`src/rtl/fsm_pkg.sv`:
```
// Shared types and constants for the fsm detector sequencer and its tooling.
// Holds the controller state encoding, the default detector latency and the xin idle level.
package fsm_pkg;

  typedef enum logic [1:0] {
    IDLE  = 2'd0,
    SHIFT = 2'd1,
    FLUSH = 2'd2,
    DONE  = 2'd3
  } state_t;

  localparam int   Y_LAT_DEFAULT = 1;
  localparam logic XIN_IDLE      = 1'b0;

endpackage

```
`src/rtl/sat_counter.sv`:
```
// Saturating up-counter with synchronous clear.
// Count updates one cycle after inc; holds at all-ones; no backpressure.
module sat_counter #(
  parameter int CNT_W = 4
) (
  input  logic             clock,
  input  logic             reset_n,
  input  logic             clr,
  input  logic             inc,
  output logic [CNT_W-1:0] count
);

  logic [CNT_W-1:0] count_q;
  logic [CNT_W-1:0] count_d;

  always_comb begin
    count_d = count_q;
    if (clr) begin
      count_d = '0;
    end else if (inc && (count_q != {CNT_W{1'b1}})) begin
      count_d = count_q + CNT_W'(1);
    end
  end

  always_ff @(posedge clock or negedge reset_n) begin
    if (!reset_n) begin
      count_q <= '0;
    end else begin
      count_q <= count_d;
    end
  end

  assign count = count_q;

endmodule

```
`src/rtl/fsm_sequencer.sv`:
```
// Serialises a parallel pattern MSB-first into the fsm detector and collects its responses.
// Accept to done is WIDTH+Y_LAT+1 cycles; in_ready is low while busy, so the requester holds pattern.
module fsm_sequencer
  import fsm_pkg::*;
#(
  parameter int WIDTH = 9,
  parameter int Y_LAT = Y_LAT_DEFAULT,
  parameter int CNT_W = 4
) (
  input  logic             clock,
  input  logic             reset_n,
  input  logic             in_valid,
  output logic             in_ready,
  input  logic [WIDTH-1:0] pattern,
  input  logic             abort,
  output logic             xin_out,
  input  logic             y_in,
  output logic             busy,
  output logic             done,
  output logic [WIDTH-1:0] match_mask,
  output logic [CNT_W-1:0] match_count
);

  localparam int STEP_W = $clog2(WIDTH + Y_LAT + 1);
  localparam logic [STEP_W-1:0] LAST_SHIFT = STEP_W'(WIDTH - 1);
  localparam logic [STEP_W-1:0] LAST_STEP  = STEP_W'(WIDTH + Y_LAT - 1);

  state_t            state_q, state_d;
  logic [STEP_W-1:0] step_q, step_d;
  logic [WIDTH-1:0]  sh_q, sh_d;
  logic [WIDTH-1:0]  mask_q, mask_d;
  logic              xin_q, xin_d;
  logic              done_q, done_d;
  logic              accept;
  logic              cnt_clr;
  logic              cnt_inc;

  assign in_ready = (state_q == IDLE) || (state_q == DONE);
  assign busy     = (state_q == SHIFT) || (state_q == FLUSH);
  assign accept   = in_valid && in_ready;

  always_comb begin
    state_d = state_q;
    step_d  = step_q;
    sh_d    = sh_q;
    mask_d  = mask_q;
    xin_d   = XIN_IDLE;
    done_d  = 1'b0;
    cnt_clr = 1'b0;
    cnt_inc = 1'b0;
    case (state_q)
      IDLE, DONE: begin
        if (accept) begin
          state_d = SHIFT;
          step_d  = '0;
          sh_d    = pattern << 1;
          xin_d   = pattern[WIDTH-1];
          mask_d  = '0;
          cnt_clr = 1'b1;
        end else begin
          state_d = IDLE;
        end
      end
      SHIFT, FLUSH: begin
        if (abort) begin
          state_d = IDLE;
          step_d  = '0;
        end else begin
          // The response for bit i arrives Y_LAT steps after it was driven.
          for (int i = 0; i < WIDTH; i++) begin
            if (step_q == STEP_W'(i + Y_LAT)) begin
              mask_d[i] = y_in;
              cnt_inc   = y_in;
            end
          end
          step_d = step_q + STEP_W'(1);
          if (step_q == LAST_STEP) begin
            state_d = DONE;
            done_d  = 1'b1;
          end else if (step_q == LAST_SHIFT) begin
            state_d = FLUSH;
          end else begin
            xin_d = sh_q[WIDTH-1];
            sh_d  = sh_q << 1;
          end
        end
      end
      default: state_d = IDLE;
    endcase
  end

  always_ff @(posedge clock or negedge reset_n) begin
    if (!reset_n) begin
      state_q <= IDLE;
      step_q  <= '0;
      sh_q    <= '0;
      mask_q  <= '0;
      xin_q   <= XIN_IDLE;
      done_q  <= 1'b0;
    end else begin
      state_q <= state_d;
      step_q  <= step_d;
      sh_q    <= sh_d;
      mask_q  <= mask_d;
      xin_q   <= xin_d;
      done_q  <= done_d;
    end
  end

  sat_counter #(
    .CNT_W(CNT_W)
  ) u_match_cnt (
    .clock  (clock),
    .reset_n(reset_n),
    .clr    (cnt_clr),
    .inc    (cnt_inc),
    .count  (match_count)
  );

  assign xin_out    = xin_q;
  assign done       = done_q;
  assign match_mask = mask_q;

endmodule

```
`config.mk`:
```
export PLATFORM = asap7
export DESIGN_NAME = fsm_sequencer
export DESIGN_NICKNAME = d
export VERILOG_FILES = /design/src/rtl/fsm_pkg.sv /design/src/rtl/sat_counter.sv /design/src/rtl/fsm_sequencer.sv
export SDC_FILE = /design/constraint.sdc
export NUM_CORES = 1
export LEC_CHECK = 0
export ABC_AREA = 1
export CAP_MARGIN = 20
export CORE_AREA = 1.2 1.2 8.3 8.5
export CORNER = TC
export DETAILED_ROUTE_END_ITERATION = 7
export DIE_AREA = 0 0 9.5 9.7
export DONT_BUFFER_PORTS = 1
export GPL_TIMING_DRIVEN = 0
export PLACE_DENSITY = 0.8
export SLEW_MARGIN = 10
export SYNTH_ARGS = -nofsm -noshare
export SYNTH_HDL_FRONTEND = slang
export SYNTH_SLANG_ARGS = --single-unit
```
`constraint.sdc`:
```
# times in ps, capacitances in fF
create_clock -name clock -period 350 [get_ports clock]
set_input_delay 35 -clock clock [delete_from_list [all_inputs] [get_ports clock]]
set_output_delay 35 -clock clock [all_outputs]
set_load 1 [all_outputs]
```
==> flow_summary.yaml, run 1 <==
run_status:
  status: "finished with violations"
  violations: "negative hold slack"
floorplanning:
  core_sq_um: 49.28
  die-area_sq_um: 92.15
  die_h_um: 9.700
  num_io_pins: 31
  initial_core_util_pct: 51.21
  die_x_um: 9.500
  rows: 26
setup_path:
  rr_worst_depth: 6
  path_max_fanout: 10
  max_stage_delay_ps: 75
  worstPathArrival_ps: 318
  endpoint: "sh_q[1]"
  r2r_setup_slack_ps: 63
  required_ps: 382
  start_kind: "flop"
  slowest_stage: "DFFASRHQNx1"
  cp-end-kind: "flop"
  path_cells: "XNOR2x2, NOR2x2, AO21x1, BUFx6f, BUFx12f, OAI21x1"
  startpoint: "state_q[1]"
  critPathKind: "reg -> reg"
  r2r_end: "sh_q[1]"
  r2r-start: "state_q[1]"
power_and_ir_drop:
  total_leakage_power_nw: 18.66
  combPwrFrac_pct: 55.6
  clkPwrFrac_pct: 15.8
  share_seq_of_total_power_pct: 28.6
  internal_power_uw: 270.3
  power.share.switching_pct: 46.26
  power_density_mw_per_mm2: 17190
  power.total_uw: 503.1
  p_switching_uw: 232.8
  irDropWorstVdd_mv: 3.032
cts:
  hold_buffers: 4
  tritoncts: "built"
  post_cts_resized: 0
  numCtsBuffers: 5
  path_clk_slew_ps: 29
  clock_latency_ps: 51
  htreeDepth: 2
  cts.sinks: 29
  postCtsSetupBuffers: 0
  clock-root-buffer: "BUFx2"
  max-clock-path-buffers: 2
final_layout:
  num-nets-final: 240
  n_fill_cell: 263
  instances_no_fill: 279
  n_antenna_cell: 0
  synthToLayoutAreaGrowth_pct: 15.94
  layout-drive-gt1-share_pct: 15.86
global_routing:
  grt_pass1_vias: 1573
  grt_overflow: 0
  grtUsageTotal_pct: 6.466
  grt_max_degree: 30
  grt_pass1_wl_um: 747
drt:
  routed_wl_um: 451
  drtIter0Drc: 24
  via_per_inst: 6.047
  wl_per_cell_um: 1.616
  num_vias: 1687
  drcViolationCount: 0
  first_pass_iters: 3
  ant_nets: 0
synth:
  yosys.cell_count.top_type: "NAND2x1"
  synthDistinctLibCells: 25
  seq_area_frac_synth_pct: 43.56
  synth_top_area_share_pct: 43.56
  yosysWarnings: 1
  ys.flop_type: "DFFASRHQNx1"
  synthCells: 186
  post-synth-top-area-cell: "DFFASRHQNx1"
  synthTopCellsByCount: "NAND2x1, DFFASRHQNx1, INVx1"
  async_flop_share_pct: 100.0
  synth_area_sq_um: 25.24
  ys_ff_latch: 29
  avgSynthCellArea_sq_um: 0.1357
  netlist_top_cells_area: "DFFASRHQNx1, NAND2x1, OAI21x1, NOR2x1, AO21x1"
timing:
  finalMaxSlewViolations: 0
  final-setup-viol-count: 0
  timing.slew.headroom_pct: 59.59
  period_minus_slack_ps: 286.7
  final_hold_viol_count: 10
  setup_tns_ps: 0
  tightestPinTransition_ps: 129.3
  rsz0062_at_grt: "false"
  fin_crit_sh_pct: 81.92
  fmax_mhz: 3488
  clock_skew_ps: 4.770
  hold_ws_ps: -0.6646
place:
  io_buffers: 0
  dp_hpwl_um: 341.7
  place_congestion: 0.4997
  dp.cells: 266
job:
  drv_cap: 0
min_path:
  hp-class: "in -> async"
## cells by family after synthesis
family                 after synthesis  synth area share (%)
XOR/XNOR                             3                 1.906
AND/OR/NAND/NOR                     76                 27.96
other                                1                0.1733
AO/OA/AOI/OAI                       45                 19.35
buffers and inverters               32                 7.048
flip-flops                          29                 43.56
## state kept, by name (all words and copies together) (netlist names)
register           cells
done                   1
state_q                2
sh_q                   8
xin_out                1
step_q                 4
u_match_cnt.count      4
match_mask             9
## layer usage
| layer | GRT usage [%] | wire length [um] | vias up | share of wire (%) |
|---|---|---|---|---|
| M7 | 0 | 0 | - | 0 |
| M6 | 0 | 0 | 0 | 0 |
| M5 | 4.043 | 34 | 0 | 7.5 |
| M4 | 2.998 | 48 | 26 | 11 |
| M3 | 11.37 | 212 | 91 | 47 |
| M2 | 13.65 | 156 | 927 | 35 |
| M1 | - | - | 643 | - |
## critical path: cells and delay by family (launching register included)
kind                      cells  cell delay, ps
buffers and inverters         2              46
DFF                           1              75
AOI/OAI and AO/OA             2              46
xor gates and xnor gates      1              58
and+or+nand+nor               1              35
## worst min-delay path by stage
stage          startpoint       endpoint  slack [ps]  cells after the start
2_1_floorplan     reset_n           done          14                      0
3_3_place_gp      reset_n  match_mask[0]          14                      0
3_5_place_dp      reset_n  match_mask[5]          15                      0
4_1_cts             abort     state_q[1]           1                      2
5_1_grt        pattern[3]        sh_q[4]           1                      3
6_report          reset_n  match_mask[8]        -0.7                      1
## layout by cell type (no fill, tap or decap), types with 5 or more instances in the layout
cell type | synthesis | routed
AOI21x1 | 5 | 5
OR3x1 | 6 | 6
AO21x1 | 14 | 14
AND2x2 | 8 | 8
NOR2x1 | 19 | 19
OAI21x1 | 16 | 16
INVx1 | 28 | 28
DFFASRHQNx1 | 29 | 29
OA21x2 | 5 | 5
TIEHIx1 | 1 | 29
BUFx2 | 2 | 12
NAND2x1 | 30 | 30
AND3x1 | 6 | 6
## power by group through the flow
stage,clock network [mW],logic [mW],registers [mW]
floorplan,0,0.252,0.144
global placement,0,0.274,0.146
detailed placement,0,0.277,0.147
CTS,0.0804,0.282,0.144
global route,0.0834,0.296,0.146
finish,0.0794,0.280,0.144
## stage by stage
step                      area [sq um]  utilization, %  setup slack [ps]
after floorplan                  26.46               -             88.12
after global placement           27.98           56.78             69.83
after detailed placement         27.98           56.78             68.25
after CTS                        29.19           59.23             67.86
after global routing             29.26           59.38             56.28
final                            29.26           59.38             63.29
## final cells by class
type                    count  area [sq um]  area share, %
multi-input cells         124         12.42          42.45
flip-flops and latches     29         10.99          37.57
well taps                  52         1.516          5.182
tie cells                  29         1.268          4.335
inverters                  28         1.225          4.185
clock buffers               8        0.9185          3.139
plain buffers               4        0.5540          1.893
repair buffers              5        0.3645          1.246
Note: power is estimated with default switching activity, not from simulation.
==> inputs of run 2 (changes only) <==
==> constraint.sdc (replaced) <==
# times in ps, capacitances in fF
create_clock -name clock -period 270 [get_ports clock]
set_input_delay 27 -clock clock [delete_from_list [all_inputs] [get_ports clock]]
set_output_delay 27 -clock clock [all_outputs]
set_load 1 [all_outputs]
==> flow_summary.yaml, run 2 (synthesis gave the netlist of run 1 again) <==
setup_path:
  worst-path-buf-inv: 2
  cp_top_family: "simple AND/OR/NAND/NOR gates"
  path_cells: "BUFx3, XNOR2x2, BUFx6f, NAND2x2, AND3x1, NAND2x1, NAND2x1"
  required_ps: 303
  start_kind: "flop"
  critPathKind: "reg -> reg"
  cp-end-kind: "flop"
  crit_top_cell: "NAND2x1"
  worstPathArrival_ps: 298
  slowest_stage: "DFFASRHQNx1"
  max_stage_delay_ps: 66
  path_max_fanout: 8
place:
  place_congestion: 0.4997
  dp_hpwl_um: 341.7
  io_buffers: 0
drt:
  routed_wl_um: 482
  wl_m4_um: 54
  ant_nets: 0
  num_vias: 1772
  via_per_inst: 5.868
  drtIter0Drc: 6
  first_pass_iters: 4
  wl_per_cell_um: 1.596
  wl_m2_um: 153
  drcViolationCount: 0
  wl_m3_um: 250
cts:
  clock-root-buffer: "BUFx2"
  cts.sinks: 29
  path_clk_slew_ps: 30
  clock_latency_ps: 51
  max-clock-path-buffers: 2
  htreeDepth: 2
  tritoncts: "built"
  numCtsBuffers: 5
power_and_ir_drop:
  power.share.switching_pct: 44.38
  power_density_mw_per_mm2: 23110
  p_switching_uw: 324.8
  irDropWorstVdd_mv: 4.628
  power.total_uw: 731.9
  clkPwrFrac_pct: 14.1
  share_seq_of_total_power_pct: 24.9
  combPwrFrac_pct: 61.0
  total_leakage_power_nw: 22.00
  internal_power_uw: 407.0
floorplanning:
  die_h_um: 9.700
  core_sq_um: 49.28
  num_io_pins: 31
  die-area_sq_um: 92.15
  die_x_um: 9.500
  rows: 26
  initial_core_util_pct: 51.21
timing:
  timing.slew.headroom_pct: 60.46
  setup_tns_ps: 0
  final-setup-viol-count: 0
  fin_crit_sh_pct: 98.13
  fmax_mhz: 3774
  finalMaxSlewViolations: 0
  tightestPinTransition_ps: 126.5
  period_minus_slack_ps: 264.9
  clock_skew_ps: 5.270
  final_hold_viol_count: 2
  rsz0062_at_grt: "true"
  hold_ws_ps: -4.972
final_layout:
  synthToLayoutAreaGrowth_pct: 25.48
  final_cell_mix: "DFFASRHQNx1, TIEHIx1, INVx1, NAND2x1, BUFx2"
  largest_reg_flops: 9
  num-nets-final: 263
  layout-drive-gt1-share_pct: 25.60
  n_fill_cell: 257
  n_antenna_cell: 0
global_routing:
  grt_max_degree: 30
  grt_overflow: 0
  grt_pass1_vias: 1719
  grtUsageTotal_pct: 6.883
  grt_pass1_wl_um: 794
min_path:
  hp-class: "in -> reg"
run_status:
  status: "finished with violations"
  violations: "negative hold slack"
job:
  drv_cap: 0
## run 2: cell count changes in the layout (fill, tap and decap cells not counted)
cell	delta
BUFx6f	+4
NOR2x2	+2
BUFx3	+10
NAND2x2	+3
NOR2x1	-2
NAND2x1	-3
BUFx2	+9
## run 2: stage by stage
step	hold slack [ps]	area (sq um)	instances	setup slack, ps	util [%]
6_report	-4.972	31.67	302	5.055	64.26
3_3_place_gp	6.496	27.98	266	-10.17	56.78
5_1_grt	-7.479	31.67	302	-2.972	64.26
2_1_floorplan	5.837	26.46	214	8.121	-
4_1_cts	0.3527	30.85	298	-0.4480	62.60
3_5_place_dp	6.555	27.98	266	-11.75	56.78
## run 2: power by group through the flow
stage	Sequential, mW	Combinational, mW	Clock [mW]
floorplan	0.186	0.327	0
global placement	0.189	0.355	0
detailed placement	0.190	0.359	0
CTS	0.182	0.408	0.104
global route	0.185	0.468	0.109
finish	0.182	0.447	0.103
## run 2: worst min-delay path, delay by kind of cell
kind               cells  cell delay [ps]
AOI/OAI and AO/OA      1               11
and+or+nand+nor        2               23
## run 2: area by class of cell
cell class	instances	area [sq um]	area share [%]
Tap cell	52	1.516	4.788
Clock buffer	8	0.9185	2.901
Tie cell	29	1.268	4.006
Sequential cell	29	10.99	34.71
Timing Repair Buffer	28	2.406	7.597
Multi-Input combinational cell	124	12.71	40.15
Inverter	28	1.225	3.867
Buffer	4	0.6269	1.980
## run 2: repair_timing
action | in CTS | in global routing
pin swaps | 2 | 3
hold endpoints to repair | 42 | 4
hold buffers | 14 | 1
setup endpoints to repair | 17 | 15
resized for setup | 0 | 9
setup buffers | 10 | 3
## run 2: worst paths after layout
kind / startpoint / endpoint / slack, ps / depth (start not counted)
max: state_q[1] / u_match_cnt.count[1] / 5 / 7
min: in_valid / u_match_cnt.count[0] / -5 / 3
max reg2reg: state_q[1] / u_match_cnt.count[1] / 5 / 7
min reg2reg: match_mask[8] / match_mask[8] / 55 / 1
max in group asynchronous: reset_n / sh_q[6] / 230 / 2
min in group asynchronous: reset_n / state_q[1] / 8 / 2
## run 2: metal layers
layer / track usage, % / up-vias / part of all wire (%)
M3: 13.67 / 108 / 52
M6: 0 / 0 / 0
M4: 3.132 / 24 / 11
M1: - / 689 / -
M5: 3.243 / 0 / 4.8
M2: 13.62 / 951 / 32
M7: 0 / - / 0
==> inputs of run 3 (changes only) <==
==> constraint.sdc (replaced) <==
# times in ps, capacitances in fF
create_clock -name clock -period 310 [get_ports clock]
set_input_delay 31 -clock clock [delete_from_list [all_inputs] [get_ports clock]]
set_output_delay 31 -clock clock [all_outputs]
set_load 1 [all_outputs]
==> flow_summary.yaml, run 3 (synthesis gave the netlist of run 1 again) <==
setup_path:
  start_kind: "flop"
  rr_worst_depth: 6
  critPathKind: "reg -> reg"
  worst-path-buf-inv: 2
  path_max_fanout: 10
  path_cells: "XNOR2x2, NOR2x2, AO21x1, BUFx6f, BUFx12f, OAI21x1"
  required_ps: 341
  slowest_stage: "DFFASRHQNx1"
  cp-end-kind: "flop"
  cp_top_family: "flip-flops"
  worstPathArrival_ps: 318
  max_stage_delay_ps: 75
  crit_cells: 6
place:
  place_congestion: 0.4997
  dp_hpwl_um: 341.7
  io_buffers: 0
  place_area_sq_um: 27.98
  dp.cells: 266
global_routing:
  use_m2_pct: 13.77
  m4_usage_pct: 3.043
  grt_pass1_wl_um: 764
  grt_max_degree: 30
  grt_overflow: 0
  grt_pass1_vias: 1618
  gr-usage-m3_pct: 12.22
  grtUsageTotal_pct: 6.612
  busiest_layer: "M2"
final_layout:
  final_cell_mix: "NAND2x1, DFFASRHQNx1, TIEHIx1, INVx1"
  fin_area_sq_um: 29.77
  largest_reg_flops: 9
  n_fill_cell: 263
  synthToLayoutAreaGrowth_pct: 17.97
  layout_commonest_cell: "NAND2x1"
  n_antenna_cell: 0
  layout-drive-gt1-share_pct: 18.38
  instances_no_fill: 286
  num-nets-final: 247
power_and_ir_drop:
  total_leakage_power_nw: 19.14
  power.total_uw: 570.1
  irDropWorstVdd_mv: 3.422
  power_density_mw_per_mm2: 19150
timing:
  clock_skew_ps: 4.887
  finalMaxSlewViolations: 0
  fmax_mhz: 3495
  rsz0062_at_grt: "false"
  tightestPinTransition_ps: 128.4
  final_hold_viol_count: 0
  timing.slew.headroom_pct: 59.87
  period_minus_slack_ps: 286.2
  fin_crit_sh_pct: 92.31
  setup_tns_ps: 0
  final-setup-viol-count: 0
drt:
  ant_nets: 0
  routed_wl_um: 462
  wl_m2_um: 156
  drtIter0Drc: 21
  via_per_inst: 6.045
  num_vias: 1729
  wl_m3_um: 222
  drcViolationCount: 0
  wl_m4_um: 50
  wl_per_cell_um: 1.615
  first_pass_iters: 2
cts:
  clock-root-buffer: "BUFx2"
  path_clk_slew_ps: 29
  hold_buffers: 11
  numCtsBuffers: 5
  max-clock-path-buffers: 2
  post_cts_resized: 0
  htreeDepth: 2
  postCtsSetupBuffers: 0
  tritoncts: "built"
  clock_latency_ps: 51
  cts.sinks: 29
min_path:
  hp-class: "in -> reg"
  min_path_cells: 3
floorplanning:
  die_h_um: 9.700
  initial_core_util_pct: 51.21
  num_io_pins: 31
  die_x_um: 9.500
  die-area_sq_um: 92.15
  rows: 26
  core_sq_um: 49.28
run_status:
  status: "finished, final reports clean"
job:
  drv_cap: 0
-- run 3: path summary, 6_finish.rpt --
path,from,end,slack [ps]
hold / removal,pattern[2],sh_q[3],1
setup reg to reg,state_q[1],sh_q[1],24
hold reg to reg,match_mask[8],match_mask[8],55
max in group asynchronous,reset_n,u_match_cnt.count[1],266
min in group asynchronous,reset_n,match_mask[8],13
setup / recovery,state_q[1],sh_q[1],24
-- run 3: metal layers --
layer | vias to the layer above | part of all wire (%)
M7 | - | 0
M6 | 0 | 0
M5 | 0 | 6.9
M4 | 24 | 11
M3 | 110 | 48
M2 | 938 | 34
M1 | 657 | -
-- run 3: tightest hold or removal path, stage by stage --
cell     delay [ps]
AO21x1           19
NAND2x1          13
OAI21x1           8
-- run 3: cell type report --
cell class                      count  area [sq um]  share of cell area, %
Timing Repair Buffer               12        0.8748                  2.938
Tie cell                           29         1.268                  4.261
Multi-Input combinational cell    124         12.42                  41.72
Clock buffer                        8        0.9185                  3.085
Sequential cell                    29         10.99                  36.92
Buffer                              4        0.5540                  1.861
Inverter                           28         1.225                  4.114
Tap cell                           52         1.516                  5.093
-- run 3: power breakdown --
part	switching, mW	total [mW]	internal, mW
registers	0.0285	0.163	0.134
logic	0.197	0.318	0.121
clock network	0.0385	0.0897	0.0512
-- run 3: through the flow --
| step | setup slack [ps] | hold WS, ps | utilization [%] |
|---|---|---|---|
| finish | 23.85 | 1.252 | 60.41 |
| global route | 16.28 | 0.6189 | 60.41 |
| CTS | 27.86 | 0.1725 | 60.27 |
| detailed placement | 28.25 | 10.56 | 56.78 |
| global placement | 29.83 | 10.50 | 56.78 |
| floorplan | 48.12 | 9.837 | - |
